File: config.mk
export PLATFORM = asap7
export DESIGN_NAME = quant_align
export DESIGN_NICKNAME = d
export VERILOG_FILES = /design/src/rtl/quant_pkg.sv /design/src/rtl/quant_align_lane.sv /design/src/rtl/quant_align.sv
export SDC_FILE = /design/constraint.sdc
export NUM_CORES = 1
export LEC_CHECK = 0
export BUFFER_PORTS_ARGS = -buffer_cell BUFx2_ASAP7_75t_R
export CAP_MARGIN = 20
export CORE_MARGIN = 1
export CORE_UTILIZATION = 40
export CORNER = TC
export CTS_CLUSTER_DIAMETER = 5
export DETAILED_ROUTE_END_ITERATION = 12
export HOLD_SLACK_MARGIN = 10.0
export SLEW_MARGIN = 20
export SYNTH_ARGS = -nofsm -noshare
export SYNTH_HDL_FRONTEND = slang
export SYNTH_SLANG_ARGS = --single-unit
File: constraint.sdc
# times in ps, capacitances in fF
create_clock -name clk -period 440 [get_ports clk]
set_clock_uncertainty 20 [all_clocks]
set_input_delay 44 -clock clk [delete_from_list [all_inputs] [get_ports clk]]
set_output_delay 44 -clock clk [all_outputs]
set_load 10 [all_outputs]
File: src/rtl/quant_pkg.sv
// quant_pkg: shared definitions for the fp32-to-fixed aligner.
//   EXP_MSB/EXP_LSB/MANT_W : fp32 field positions
//   lane_cls_t             : per-lane classification carried from S1 to S2
//   unit_word()            : fixed-point image of 1.mmax for a given OUT_W
package quant_pkg;

    localparam int EXP_MSB = 30;
    localparam int EXP_LSB = 23;
    localparam int MANT_W  = 23;

    typedef enum logic [1:0] {
        ZERO,   // exponent field zero (zero or denormal)
        OVF,    // exponent above the tensor maximum: saturate
        UNF,    // shifted entirely below the output window
        NORM    // regular aligned value
    } lane_cls_t;

    // {2'b01, mmax, (out_w-25) zeros}, returned wide; caller truncates to OUT_W.
    function automatic logic [63:0] unit_word(input logic [MANT_W-1:0] mmax,
                                              input int out_w);
        return 64'({2'b01, mmax}) << (out_w - 25);
    endfunction

endpackage

File: src/rtl/quant_align_lane.sv
// quant_align_lane: classification and alignment datapath for one lane.
// Stage S1 captures class, shift distance d and mantissa; stage S2 performs
// the barrel shift and registers the aligned magnitude and flags.
// Ports:
//   clk, rst        clock, synchronous active-high reset
//   s1_load/s2_load stage advance enables from the top-level handshake
//   act             fp32 activation for this lane
//   emax            tensor-max exponent in force when the beat is accepted
//   mag, ovf, unf   registered aligned magnitude, saturation and underflow flags
//   sign            registered act[31] (only with QUANT_SIGN_EN)
module quant_align_lane
    import quant_pkg::*;
#(
    parameter int OUT_W = 32
) (
    input  logic             clk,
    input  logic             rst,
    input  logic             s1_load,
    input  logic             s2_load,
    input  logic [31:0]      act,
    input  logic [7:0]       emax,
    output logic [OUT_W-1:0] mag,
    output logic             ovf,
    output logic             unf
`ifdef QUANT_SIGN_EN
    ,
    output logic             sign
`endif
);

    localparam int         W   = OUT_W - 24;
    localparam logic [8:0] WIN = 9'(W);

    logic [7:0] exp_in;
    logic [8:0] d_in;
    lane_cls_t  cls_in;

    assign exp_in = act[EXP_MSB:EXP_LSB];
    // Only meaningful when exp_in <= emax, so the 9-bit difference is non-negative.
    assign d_in   = {1'b0, emax} - {1'b0, exp_in};

    always_comb begin
        if (exp_in == 8'd0)
            cls_in = ZERO;
        else if (exp_in > emax)
            cls_in = OVF;
        else if (d_in > WIN)
            cls_in = UNF;
        else
            cls_in = NORM;
    end

    // ---------------- S1 ----------------
    lane_cls_t         s1_cls_reg;
    logic [8:0]        s1_d_reg;
    logic [MANT_W-1:0] s1_mant_reg;

    always_ff @(posedge clk) begin
        if (rst) begin
            s1_cls_reg  <= ZERO;
            s1_d_reg    <= '0;
            s1_mant_reg <= '0;
        end else if (s1_load) begin
            s1_cls_reg  <= cls_in;
            s1_d_reg    <= d_in;
            s1_mant_reg <= act[MANT_W-1:0];
        end
    end

    // ---------------- S2 ----------------
    logic [OUT_W-1:0] aligned;
    logic [OUT_W-1:0] mag_next;

    // Hidden 1 sits at bit OUT_W-1 before shifting; d <= W keeps it in range.
    assign aligned = {1'b1, s1_mant_reg, {W{1'b0}}} >> s1_d_reg;

    always_comb begin
        mag_next = '0;
        case (s1_cls_reg)
            OVF:     mag_next = '1;
            NORM:    mag_next = aligned;
            default: mag_next = '0;
        endcase
    end

    always_ff @(posedge clk) begin
        if (rst) begin
            mag <= '0;
            ovf <= 1'b0;
            unf <= 1'b0;
        end else if (s2_load) begin
            mag <= mag_next;
            ovf <= (s1_cls_reg == OVF);
            unf <= (s1_cls_reg == UNF);
        end
    end

`ifdef QUANT_SIGN_EN
    logic s1_sign_reg;

    always_ff @(posedge clk) begin
        if (rst) begin
            s1_sign_reg <= 1'b0;
            sign        <= 1'b0;
        end else begin
            if (s1_load)
                s1_sign_reg <= act[31];
            if (s2_load)
                sign <= s1_sign_reg;
        end
    end
`else
    // Sign is dropped when the sign output is not built.
    logic unused_sign;
    assign unused_sign = act[31];
`endif

endmodule

File: src/rtl/quant_align.sv
// quant_align: pipelined fp32-to-fixed aligner, LANES activations per beat.
// Two stages (S1 classify, S2 shift) with a combinational ready chain.
// Optional feature macro: QUANT_SIGN_EN adds the o_sign output.
// Ports:
//   clk, rst                    clock, synchronous active-high reset
//   i_max_we, i_max             load fp32 per-tensor maximum (sign ignored)
//   i_valid, i_ready, i_act     input beat handshake and activations
//   o_valid, o_ready            output beat handshake
//   o_act, o_unit, o_ovf        aligned magnitudes, unit word, saturation flags
//   o_ovf_cnt, o_unf_cnt        saturating lane counters, cleared by i_max_we
//   o_sign                      per-lane sign (QUANT_SIGN_EN only)
module quant_align
    import quant_pkg::*;
#(
    parameter int LANES = 4,
    parameter int OUT_W = 32,
    parameter int CNT_W = 16
) (
    input  logic                   clk,
    input  logic                   rst,
    input  logic                   i_max_we,
    input  logic [31:0]            i_max,
    input  logic                   i_valid,
    output logic                   i_ready,
    input  logic [32*LANES-1:0]    i_act,
    output logic                   o_valid,
    input  logic                   o_ready,
    output logic [OUT_W*LANES-1:0] o_act,
    output logic [OUT_W-1:0]       o_unit,
    output logic [LANES-1:0]       o_ovf,
    output logic [CNT_W-1:0]       o_ovf_cnt,
    output logic [CNT_W-1:0]       o_unf_cnt
`ifdef QUANT_SIGN_EN
    ,
    output logic [LANES-1:0]       o_sign
`endif
);

    localparam int POP_W = $clog2(LANES + 1);

    // ---------------- max register ----------------
    logic [7:0]        emax_reg;
    logic [MANT_W-1:0] mmax_reg;
    logic              unused_max_sign;

    assign unused_max_sign = i_max[31];

    always_ff @(posedge clk) begin
        if (rst) begin
            emax_reg <= '0;
            mmax_reg <= '0;
        end else if (i_max_we) begin
            emax_reg <= i_max[EXP_MSB:EXP_LSB];
            mmax_reg <= i_max[MANT_W-1:0];
        end
    end

    // ---------------- handshake / stage valids ----------------
    logic s1_valid_reg;
    logic s2_valid_reg;
    logic s1_load;
    logic s2_load;

    assign s2_load = ~s2_valid_reg | o_ready;
    assign s1_load = ~s1_valid_reg | s2_load;
    assign i_ready = s1_load & ~rst;
    assign o_valid = s2_valid_reg & ~rst;

    // mmax travels with the beat so o_unit matches the emax used for alignment.
    logic [MANT_W-1:0] s1_mmax_reg;
    logic [OUT_W-1:0]  unit_reg;

    always_ff @(posedge clk) begin
        if (rst) begin
            s1_valid_reg <= 1'b0;
            s2_valid_reg <= 1'b0;
            s1_mmax_reg  <= '0;
            unit_reg     <= '0;
        end else begin
            if (s1_load) begin
                s1_valid_reg <= i_valid;
                s1_mmax_reg  <= mmax_reg;
            end
            if (s2_load) begin
                s2_valid_reg <= s1_valid_reg;
                unit_reg     <= OUT_W'(unit_word(s1_mmax_reg, OUT_W));
            end
        end
    end

    assign o_unit = unit_reg;

    // ---------------- lanes ----------------
    logic [LANES-1:0] unf_vec;

    generate
        for (genvar gi = 0; gi < LANES; gi++) begin : g_lane
            quant_align_lane #(
                .OUT_W (OUT_W)
            ) u_lane (
                .clk     (clk),
                .rst     (rst),
                .s1_load (s1_load),
                .s2_load (s2_load),
                .act     (i_act[32*gi +: 32]),
                .emax    (emax_reg),
                .mag     (o_act[OUT_W*gi +: OUT_W]),
                .ovf     (o_ovf[gi]),
                .unf     (unf_vec[gi])
`ifdef QUANT_SIGN_EN
                ,
                .sign    (o_sign[gi])
`endif
            );
        end
    endgenerate

    // ---------------- statistics ----------------
    logic [POP_W-1:0] ovf_pop;
    logic [POP_W-1:0] unf_pop;
    logic [CNT_W:0]   ovf_sum;
    logic [CNT_W:0]   unf_sum;
    logic [CNT_W-1:0] ovf_cnt_reg;
    logic [CNT_W-1:0] unf_cnt_reg;

    always_comb begin
        ovf_pop = '0;
        unf_pop = '0;
        for (int k = 0; k < LANES; k++) begin
            ovf_pop = ovf_pop + POP_W'(o_ovf[k]);
            unf_pop = unf_pop + POP_W'(unf_vec[k]);
        end
    end

    assign ovf_sum = {1'b0, ovf_cnt_reg} + (CNT_W+1)'(ovf_pop);
    assign unf_sum = {1'b0, unf_cnt_reg} + (CNT_W+1)'(unf_pop);

    // Clear on a new max takes priority over a same-cycle increment.
    always_ff @(posedge clk) begin
        if (rst || i_max_we) begin
            ovf_cnt_reg <= '0;
            unf_cnt_reg <= '0;
        end else if (o_valid && o_ready) begin
            ovf_cnt_reg <= ovf_sum[CNT_W] ? '1 : ovf_sum[CNT_W-1:0];
            unf_cnt_reg <= unf_sum[CNT_W] ? '1 : unf_sum[CNT_W-1:0];
        end
    end

    assign o_ovf_cnt = ovf_cnt_reg;
    assign o_unf_cnt = unf_cnt_reg;

endmodule

==> out/metrics.csv, run 1 <==
stage;metric;value;unit
run_status;outcome;complete, but fails checks;
run_status;failing checks;setup timing;
yosys;Yosys top cell area share;31.07;%
layout;final core utilization;51.63;%
floorplan;die width;32.02;microns
layout;post-route cell area;459.6;sq um
clock_tree;Clk Latency, worst-skew pair;99;ps
min_path;worst hold-check path type;input pin to flop;
timing;post-layout min period;464.9;ps
layout;highest-count cells in the layout ignoring fill and taps;BUFx2, DFFHQNx1, INVx1, OA211x2, NAND2x1;
floorplan;core footprint;890.1;sq um
placement;routability cong.;0.6121;
global_route;largest net degree at the start of global routing;79;
yosys;Post-Syn Area;360.4;sq um
clock_tree;CTS tree;built;
floorplan;die footprint;0.001025;sq mm
floorplan;I/O pins;363;
layout;non-filler cells in the finished layout;4184;
yosys;#FFs+latches synth;384;
setup_path;Critical Path AT;523;ps
pwr;Max rail drop VDD;0.003970;V
setup_path;critical path class;flop to flop;
timing;fmax;2151;MHz
global_route;vias in the first global route;28310;
placement;cell area after placement;386.3;sq um
routing;# DRC;0;
floorplan;initial core utilization;40.49;%
routing;Routed WL;9.825;mm
routing;total number of vias;30350;
floorplan;Die Span Y;32.02;microns
clock_tree;CTS Sinks;384;
timing;Final setup viols;6;
timing;Final Max Slew Viols;0;
routing;DRT iter0 DRCs;632;
global_route;GRT Util Overall;11.24;%
global_route;gr ovfl total;0;
layout;synth-to-layout area growth;27.53;%
yosys;Syn. warnings;1;
clock_tree;total CTS buffers;70;
setup_path;CP Capture Type;flop;
clock_tree;CTS root buf;BUFx8;
routing;drt wl/cell;2.348;microns
timing;Final Cycle Share;105.7;%
placement;buffers added on ports;349;
setup_path;crit-path max FO;4;
pwr;Power Density;9729;mW/mm^2
yosys;async set-reset flop share out of synthesis;0;%
layout;# nets final;4031;
yosys;main area contributors after synthesis;DFFHQNx1, OA211x2, NAND2x1;
setup_path;WP data required;499;ps
layout;commonest non-fill, non-tap cell in the layout;BUFx2;
yosys;Synth area leader;DFFHQNx1;
clock_tree;Max clock buf depth;3;
placement;Post-Place Cells;3497;
yosys;sequential-to-total area share from yosys stat;31.07;%
timing;slew at the pin closest to its max-slew limit;193.8;ps
timing;Hold Vio Cnt, Final;0;
layout;share of cells above drive strength 1;55.58;%
pwr;Pleak;437.9;nW
yosys;post-synth cell types;46;
layout;Largest register FFs;128;
routing;Via density;7.254;
clock_tree;clk slew on worst S/H paths;11;ps
placement;detailed placement HPWL;7.041;mm
yosys;most used flip-flop cell after synthesis;DFFHQNx1;
yosys;Avg Inst Size Synth;0.1197;sq um
timing;relative max-transition margin;39.43;%
setup_path;crit path launch type;flop;
run;Maximum Capacitance Violations;0;
routing;Pre-Repair DR Iteration Count;4;
clock_tree;H-tree lvl count;3;
floorplan;Row Count;110;
layout;number of diodes;0;
yosys;Gate Count Post-Synth;3011;
global_route;first-pass GRT wire length;15.02;mm
timing;post-route worst setup slack;-24.94;ps
timing;RSZ-0062 raised after global routing;true;
routing;post-route ant nets;0;
## metal layers
metal  part of all wire (%)  global-route usage [%]  routed length (microns)
M3                       46                   21.42                     4488
M4                       10                   3.560                      990
M2                       41                   27.00                     3990
M7                        0                       0                        0
M5                      3.6                   3.070                      355
M6                        0                       0                        0
## cell families after synthesis
logic type / after synthesis / synth area share [%]
simple gates: 988 / 24.54
compound gates: 908 / 29.94
buf+inv: 619 / 9.597
flops: 384 / 31.07
xor+xnor: 63 / 2.808
fa+ha+maj: 48 / 2.031
other cells: 1 / 0.01214
## power by group
group	leakage, nW	switching (W)	internal (W)
sequential	86.8	0.0000736	0.00116
clock	45.7	0.000646	0.00129
combinational	305	0.000721	0.000577
total	438	0.00144	0.00303
## cells in the mapped netlist, types with 11 or more instances
cell type and instances:
MAJx2 34, INVx1 369, AND3x1 141, OA211x2 326, NAND3x1 12, FAx1 14
OR3x1 125, OA221x2 20, XNOR2x2 54, NOR2x1 78, OA21x2 183, AO32x1 12
AND2x2 218, AO21x1 137, BUFx2 244, AOI21x1 34, OAI21x1 109, AO31x2 27
NAND2x1 232, OR4x1 24, AOI211x1 28, AO221x1 11, OR2x2 139, DFFHQNx1 384
## worst max-delay path, cell delays in order, from the launching register on
cell	delay (ps)
DFFHQNx1	62
AND2x2	32
MAJx2	28
MAJx2	30
MAJx2	29
MAJx2	30
MAJx2	29
MAJx2	30
FAx1	68
OR4x1	45
AOI21x1	14
AO32x1	26
## what timing repair did
item | 4_1_cts | 5_1_grt
endpoints found under the setup margin | 6 | 25
setup buffers | 9 | 6
gates cloned | 0 | 1
endpoints found under the hold margin | 195 | 0
hold buffers | 543 | 0
pin swaps | 25 | 20
resized for setup | 4 | 6
## per-stage QoR
stage                     hold WS (ps)  power, W  setup TNS, ps  setup WS (ps)
final                            16.41  0.004471         -61.46         -24.94
after CTS                        11.35  0.004481         -76.73         -26.28
after floorplan                  34.27  0.002262         -86.79         -32.81
after global routing             10.30  0.004591         -188.9         -40.10
after global placement           36.19  0.002450         -80.31         -27.65
after detailed placement         38.07  0.002458         -99.00         -35.08
## final timing paths
| path | slack (ps) | to | cells past startpoint | startpoint |
|---|---|---|---|---|
| setup / recovery | -25 | g_lane[2].u_lane.s1_cls_reg[0] | 11 | emax_reg[0] |
| hold / removal | 16 | g_lane[0].u_lane.s1_d_reg[6] | 5 | i_act[29] |
| setup reg to reg | -25 | g_lane[2].u_lane.s1_cls_reg[0] | 11 | emax_reg[0] |
| hold reg to reg | 37 | s2_valid_reg | 1 | s1_valid_reg |
## area by class of cell
cell class / instances / area (sq um)
sequential: 384 / 112.0
multi-input combinational: 2007 / 214.1
clock inverter: 35 / 5.701
inverter: 369 / 16.20
clock buffer: 93 / 26.08
fill: 4548 / 430.5
timing repair buffer: 1012 / 77.06
tie: 8 / 0.3499
tap: 276 / 8.048
No activity file was read; power rests on OpenSTA's default activity.
==> inputs of run 2 (changes only) <==
--- a/config.mk
+++ b/config.mk
@@ -5,6 +5,7 @@
 export SDC_FILE = /design/constraint.sdc
 export NUM_CORES = 1
 export LEC_CHECK = 0
+export ABC_AREA = 1
 export BUFFER_PORTS_ARGS = -buffer_cell BUFx2_ASAP7_75t_R
 export CAP_MARGIN = 20
 export CORE_MARGIN = 1
@@ -13,7 +14,6 @@
 export CTS_CLUSTER_DIAMETER = 5
 export DETAILED_ROUTE_END_ITERATION = 12
 export HOLD_SLACK_MARGIN = 10.0
-export SLEW_MARGIN = 20
 export SYNTH_ARGS = -nofsm -noshare
 export SYNTH_HDL_FRONTEND = slang
 export SYNTH_SLANG_ARGS = --single-unit
==> out/metrics.csv, run 2 <==
stage;metric;value;unit;change
run_status;outcome;complete, no violations;;
clock_tree;CTS tree;built;;
yosys;Yosys top cell area share;29.20;%;-1.9 points
pwr;part of the power in the clock network;45.2;%;+1.8 points
routing;post-route ant nets;0;;unchanged
placement;detailed placement HPWL;7.116;mm;+1.1%
yosys;most common cell in the synthesized netlist;AOI21x1;;
setup_path;crit-path max FO;4;;unchanged
timing;post-layout min period;427.7;ps;-37.25 ps
placement;buffers added on ports;349;;unchanged
routing;total number of vias;30370;;+0.076%
timing;fmax;2338;MHz;+8.7%
layout;# nets final;4239;;+5.2%
setup_path;reg2reg start;o_ovf_cnt[0];;
timing;Final Cycle Share;97.20;%;-8.5 points
timing;RSZ-0062 raised after global routing;false;;
pwr;Pint;0.002972;W;-1.9%
placement;cell area after placement;404.9;sq um;+4.8%
clock_tree;CTS root buf;BUFx8;;
setup_path;Worst path most repeated cell;FAx1;;
routing;DRT iter0 DRCs;516;;-18%
setup_path;worst r2r dst;o_ovf_cnt[11];;
global_route;first-pass GRT wire length;15.02;mm;about the same
layout;highest-count cells in the layout ignoring fill and taps;BUFx2, AOI21x1, INVx1, DFFHQNx1, OA21x2;;
global_route;vias in the first global route;28590;;+1.0%
setup_path;critical path class;flop to flop;;
layout;commonest non-fill, non-tap cell in the layout;BUFx2;;
floorplan;die width;32.96;microns;+3.0%
yosys;#FFs+latches synth;384;;unchanged
layout;Fillers;5063;;+11%
timing;Fin Setup TNS;0;ps;+61.46 ps
global_route;largest net degree at the start of global routing;100;;+27%
pwr;Power Density;9276;mW/mm^2;-4.7%
pwr;Psw;0.001486;W;+3.1%
setup_path;worst path bufs/invs;2;;+2
min_path;Hold Crit Start;i_act[55];;
routing;Pre-Repair DR Iteration Count;4;;unchanged
clock_tree;Clk Latency, worst-skew pair;104;ps;+5 ps
timing;Hold Vio Cnt, Final;0;;unchanged
min_path;hold endpoint;g_lane[1].u_lane.s1_cls_reg[0];;
clock_tree;H-tree lvl count;3;;unchanged
floorplan;initial core utilization;40.33;%;-0.16 points
placement;Place WS;22.67;ps;+57.75 ps
yosys;Avg Inst Size Synth;0.1199;sq um;+0.21%
global_route;GRT Util Overall;10.72;%;-0.52 points
layout;area of the multi-input gates;231.3;sq um;+8.0%
layout;share of cells above drive strength 1;41.66;%;-14 points
routing;Routed WL;9.693;mm;-1.3%
yosys;Syn. warnings;1;;unchanged
pwr;sw frac;33.33;%;+1.1 points
floorplan;die footprint;0.001086;sq mm;+6.0%
yosys;Post-Syn Area;383.4;sq um;+6.4%
layout;post-route cell area;480.7;sq um;+4.6%
yosys;sequential-to-total area share from yosys stat;29.20;%;-1.9 points
layout;Largest register FFs;128;;unchanged
layout;synth-to-layout area growth;25.36;%;
layout;number of diodes;0;;unchanged
clock_tree;CTS Sinks;384;;unchanged
pwr;Max rail drop VDD;0.003309;V;-17%
min_path;worst hold-check path type;input pin to flop;;
yosys;post-synth cell types;43;;-6.5%
setup_path;CP max stage delay;64;ps;-5 ps
floorplan;core footprint;950.7;sq um;+6.8%
run;Maximum Capacitance Violations;0;;unchanged
clock_tree;Max clock buf depth;3;;unchanged
placement;routability cong.;0.6060;;-1.0%
min_path;Hold Crit Depth;7;;+2
pwr;Comb pwr share;27.9;%;-1.1 points
clock_tree;total CTS buffers;73;;+4.3%
setup_path;crit path launch type;flop;;
yosys;Gate Count Post-Synth;3197;;+6.2%
floorplan;Row Count;114;;+3.6%
setup_path;delay-heaviest family, CP;adder cells;;
setup_path;CP Capture Type;flop;;
yosys;async set-reset flop share out of synthesis;0;%;unchanged
setup_path;WP data required;497;ps;about the same
clock_tree;clk slew on worst S/H paths;11;ps;about the same
timing;post-route worst setup slack;12.31;ps;+37.25 ps
setup_path;R2R setup slack;12;ps;+37 ps
setup_path;Critical Path AT;485;ps;-38 ps
timing;slew at the pin closest to its max-slew limit;235.1;ps;+41.26 ps
layout;Register Area;112.0;sq um;about the same
yosys;Synth top cells by count;AOI21x1, INVx1, DFFHQNx1, OA21x2, AO21x1;;
yosys;Synth area leader;DFFHQNx1;;
setup_path;R2R depth;10;;-1
routing;# DRC;0;;unchanged
routing;Via density;6.895;;-4.9%
yosys;most used flip-flop cell after synthesis;DFFHQNx1;;
pwr;Pleak;433.6;nW;-0.99%
yosys;main area contributors after synthesis;DFFHQNx1, AOI21x1, OA21x2;;
setup_path;slowest CP cell;FAx1;;
timing;Final Max Slew Viols;0;;unchanged
floorplan;I/O pins;363;;unchanged
routing;drt wl/cell;2.200;microns;-6.3%
setup_path;CP cell instances;FAx1, FAx1, FAx1, AND4x1, NAND2x1, INVx2, AND4x2, INVx3, OA21x2, AOI21x1;;
floorplan;Die Span Y;32.96;microns;+3.0%
pwr;Reg power frac;26.9;%;-0.7 points
global_route;gr ovfl total;0;;unchanged
timing;relative max-transition margin;26.54;%;-13 points
timing;Final setup viols;0;;-6
-- run 2: cell types whose count changed in the layout (fill, tap and decap cells not counted), moves of 61 or more --
| cell | before | now |
|---|---|---|
| OA21x2 | 183 | 351 |
| OR3x1 | 124 | 63 |
| OAI21x1 | 109 | 241 |
| NAND3x1 | 12 | 124 |
| AOI21x1 | 34 | 401 |
| AND3x1 | 141 | 50 |
| AND2x2 | 216 | 63 |
| OA211x2 | 326 | 48 |
| OR2x2 | 139 | 2 |
| NOR2x1 | 77 | 214 |
| AO21x1 | 137 | 258 |
-- run 2: tightest hold or removal path: stages --
cell and delay (ps):
BUFx2 15, BUFx2 19, OR4x1 18, NOR2x1 10, NOR2x1 10, OAI21x1 9
AOI21x1 11
-- run 2: how the worst max path moves through the flow --
| stage | start | cells after the start | end |
|---|---|---|---|
| finish | o_ovf_cnt[0] | 10 | o_ovf_cnt[11] |
| global route | o_ovf_cnt[0] | 10 | o_ovf_cnt[11] |
| CTS | s2_valid_reg | 5 | i_ready |
| detailed placement | g_lane[0].u_lane.ovf | 9 | o_ovf_cnt[6] |
| global placement | g_lane[0].u_lane.ovf | 10 | o_ovf_cnt[13] |
| floorplan | emax_reg[1] | 15 | g_lane[2].u_lane.s1_cls_reg[0] |
-- run 2: layout make-up --
type                            count  area share [%]
Clock inverter                     34           1.016
Multi-Input combinational cell   2153           48.12
Clock buffer                      100           5.769
Timing Repair Buffer             1026           16.10
Tie cell                            8         0.07280
Sequential cell                   384           23.31
Inverter                          414           3.880
Tap cell                          286           1.735
-- run 2: kinds of logic after synthesis --
logic type / count (synthesis) / synth area share [%]
buffers and inverters: 659 / 10.51
AOI/OAI and AO/OA: 1319 / 37.03
and+or+nand+nor: 772 / 20.50
adders and majority gates: 17 / 0.8480
DFF: 384 / 29.20
other: 1 / 0.01141
xor gates and xnor gates: 45 / 1.890
-- run 2: stage by stage --
step	power, W	std cells	util (%)	hold WS, ps
after CTS	0.004475	4399	50.48	10.04
after global routing	0.004586	4405	50.56	10.63
after floorplan	0.002224	3204	-	30.45
after global placement	0.002368	3684	42.59	31.25
final	0.004459	4405	50.56	17.69
after detailed placement	0.002370	3684	42.59	31.58
-- run 2: power groups by stage --
| stage | sequential, W | clock, W | combinational (W) |
|---|---|---|---|
| global route | 0.00121 | 0.00208 | 0.00130 |
| finish | 0.00120 | 0.00201 | 0.00124 |
| CTS | 0.00120 | 0.00203 | 0.00124 |
| floorplan | 0.00121 | 0 | 0.00102 |
| global placement | 0.00122 | 0 | 0.00115 |
| detailed placement | 0.00122 | 0 | 0.00115 |
-- run 2: what timing repair did --
item,4_1_cts,5_1_grt
endpoints found under the setup margin,1,3
setup buffers,0,5
gates cloned,0,0
gates resized for setup,1,6
endpoints found under the hold margin,223,1
pin swaps,0,6
hold buffers,581,1
-- run 2: layer usage --
metal | vias up | routed length [microns] | GRT usage, %
M3 | 1229 | 4635 | 21.33
M2 | 16470 | 3882 | 25.01
M6 | 0 | 0 | 0
M7 | - | 0 | 0
M1 | 12350 | - | -
M4 | 319 | 766 | 3.071
M5 | 0 | 409 | 2.885
==> inputs of run 3 (changes only) <==
--- a/config.mk
+++ b/config.mk
@@ -14,6 +14,7 @@
 export CTS_CLUSTER_DIAMETER = 5
 export DETAILED_ROUTE_END_ITERATION = 12
 export HOLD_SLACK_MARGIN = 10.0
+export SETUP_SLACK_MARGIN = 50.0
 export SYNTH_ARGS = -nofsm -noshare
 export SYNTH_HDL_FRONTEND = slang
 export SYNTH_SLANG_ARGS = --single-unit
==> constraint.sdc (replaced) <==
# times in ps, capacitances in fF
create_clock -name clk -period 460 [get_ports clk]
set_clock_uncertainty 20 [all_clocks]
set_input_delay 46 -clock clk [delete_from_list [all_inputs] [get_ports clk]]
set_output_delay 46 -clock clk [all_outputs]
set_load 10 [all_outputs]
==> out/metrics.csv, run 3 (synthesis gave the netlist of run 2 again) <==
stage;metric;value;unit;change
min_path;Hold Crit Start;o_ready;;
clock_tree;H-tree lvl count;3;;unchanged
global_route;gr ovfl total;0;;unchanged
placement;detailed placement HPWL;7.194;mm;+1.1%
setup_path;crit-path max FO;4;;unchanged
timing;Final Max Slew Viols;0;;unchanged
routing;total number of vias;30850;;+1.6%
setup_path;R2R setup slack;44;ps;+32 ps
setup_path;Critical Path AT;474;ps;-11 ps
layout;# nets final;4252;;+0.31%
placement;buffers added on ports;349;;unchanged
routing;Pre-Repair DR Iteration Count;4;;unchanged
setup_path;Worst path depth;10;;unchanged
routing;WL M4;915;microns;+19%
global_route;first-pass GRT wire length;15.17;mm;+1.0%
setup_path;Worst path most repeated cell;FAx1;;
placement;routability cong.;0.5985;;-1.2%
setup_path;worst r2r dst;o_ovf_cnt[9];;
floorplan;die width;32.96;microns;unchanged
routing;Routed WL;9.902;mm;+2.2%
setup_path;CP max stage delay;63;ps;about the same
setup_path;worst path bufs/invs;1;;-1
setup_path;CP cell instances;FAx1, FAx1, FAx1, AND4x1, BUFx3, AND3x4, AND3x4, NAND2x1, XOR2x2, AOI21x1;;
routing;M3 WL;4.677;mm;+0.91%
layout;synth-to-layout area growth;26.80;%;
min_path;hold endpoint;o_ovf_cnt[4];;
setup_path;delay-heaviest family, CP;adder cells;;
timing;post-layout min period;416.1;ps;-11.57 ps
run_status;outcome;complete, no violations;;
clock_tree;CTS Sinks;384;;unchanged
min_path;Hold Crit Depth;6;;-1
setup_path;R2R depth;10;;unchanged
routing;# DRC;0;;unchanged
setup_path;slowest CP cell;FAx1;;
layout;highest-count cells in the layout ignoring fill and taps;BUFx2, AOI21x1, INVx1, DFFHQNx1, OA21x2;;
clock_tree;CTS root buf;BUFx8;;
timing;Hold Vio Cnt, Final;0;;unchanged
routing;Via density;6.978;;+1.2%
global_route;GRT Util Overall;10.88;%;+0.16 points
floorplan;initial core utilization;40.33;%;unchanged
clock_tree;total CTS buffers;74;;+1.4%
timing;Final setup viols;0;;unchanged
clock_tree;Clk Latency, worst-skew pair;104;ps;about the same
setup_path;critical path class;flop to flop;;
routing;DRT M2 WL;3.946;mm;+1.6%
pwr;Power Density;9177;mW/mm^2;-1.1%
pwr;Pleak;443.4;nW;+2.2%
timing;relative max-transition margin;36.25;%;+9.7 points
floorplan;core footprint;950.7;sq um;unchanged
setup_path;CP Capture Type;flop;;
floorplan;I/O pins;363;;unchanged
routing;DRT iter0 DRCs;418;;-19%
setup_path;crit path launch type;flop;;
pwr;Max rail drop VDD;0.003591;V;+8.5%
clock_tree;clk slew on worst S/H paths;12;ps;about the same
timing;RSZ-0062 raised after global routing;true;;
layout;share of cells above drive strength 1;42.10;%;+0.44 points
timing;slew at the pin closest to its max-slew limit;204.0;ps;-31.08 ps
layout;number of diodes;0;;unchanged
layout;Largest register FFs;128;;unchanged
floorplan;die footprint;0.001086;sq mm;unchanged
global_route;largest net degree at the start of global routing;77;;-23%
timing;fmax;2403;MHz;+2.8%
layout;final core utilization;51.14;%;+0.58 points
layout;Fillers;5046;;-0.34%
layout;commonest non-fill, non-tap cell in the layout;BUFx2;;
timing;Fin Setup TNS;0;ps;unchanged
clock_tree;CTS tree;built;;
clock_tree;Max clock buf depth;3;;unchanged
routing;drt wl/cell;2.240;microns;+1.8%
global_route;vias in the first global route;28600;;+0.049%
timing;Final Cycle Share;90.46;%;-6.7 points
floorplan;Row Count;114;;unchanged
routing;post-route ant nets;0;;unchanged
setup_path;WP data required;518;ps;+20 ps
run;Maximum Capacitance Violations;0;;unchanged
min_path;worst hold-check path type;input pin to flop;;
setup_path;reg2reg start;o_ovf_cnt[0];;
floorplan;Die Span Y;32.96;microns;unchanged
## run 3: cell count changes in the layout (fill, tap and decap cells not counted), sizes merged
cell | before | now
BUF | 1126 | 1144
CKINVDC | 6 | 7
INV | 442 | 439
## run 3: layout make-up
cell class | count | area (sq um) | share of cell area [%]
Multi-Input combinational cell | 2153 | 231.6 | 47.63
Sequential cell | 384 | 112.1 | 23.06
Timing Repair Buffer | 1038 | 79.08 | 16.27
Clock buffer | 106 | 30.95 | 6.367
Inverter | 414 | 18.65 | 3.836
Tap cell | 286 | 8.340 | 1.715
Clock inverter | 32 | 5.118 | 1.053
Tie cell | 8 | 0.3499 | 0.07197
## run 3: worst max-delay path by stage
stage / from / end / slack (ps)
floorplan: emax_reg[1] / g_lane[2].u_lane.s1_cls_reg[0] / 51
global placement: emax_reg[2] / g_lane[2].u_lane.s1_cls_reg[0] / 42
detailed placement: emax_reg[4] / g_lane[3].u_lane.s1_cls_reg[0] / 40
CTS: g_lane[0].u_lane.ovf / o_ovf_cnt[10] / 46
global route: o_ovf_cnt[0] / o_ovf_cnt[10] / 32
finish: o_ovf_cnt[0] / o_ovf_cnt[9] / 44
## run 3: timing repair
action                                  4_1_cts  5_1_grt
hold endpoints to repair                    217        1
gates cloned                                  0        0
endpoints found under the setup margin        5       18
hold buffers                                561        1
pin swaps                                     2       33
resized for setup                             4       21
setup buffers                                 7       36
## run 3: metal layers
metal	up-vias	track usage [%]	part of all wire, %
M1	12380	-	-
M5	0	2.807	3.7
M4	333	3.117	9.2
M3	1439	21.36	47
M6	0	0	0
M2	16700	25.84	40
M7	-	0	0
## run 3: worst min-delay path, stage by stage
cell     delay, ps
BUFx2           15
BUFx2           25
AND3x1          22
AND4x2          22
INVx3           10
AOI21x1          9
## run 3: metrics by stage
step / hold WS, ps / power (W) / instances / setup slack (ps) / area, sq um
after floorplan: 30.45 / 0.002128 / 3204 / 51.03 / 383.9
after global placement: 30.99 / 0.002262 / 3678 / 41.98 / 404.3
after detailed placement: 31.63 / 0.002263 / 3678 / 40.15 / 404.3
after CTS: 10.34 / 0.004465 / 4384 / 46.21 / 482.0
after global routing: 11.85 / 0.004583 / 4421 / 32.24 / 486.2
final: 18.40 / 0.004462 / 4421 / 43.88 / 486.2
## run 3: power breakdown
part / total (W) / internal (W) / switching, W
combinational: 0.00120 / 0.000445 / 0.000757
clock: 0.00211 / 0.00147 / 0.000644
sequential: 0.00115 / 0.00109 / 0.0000513
total: 0.00446 / 0.00301 / 0.00145
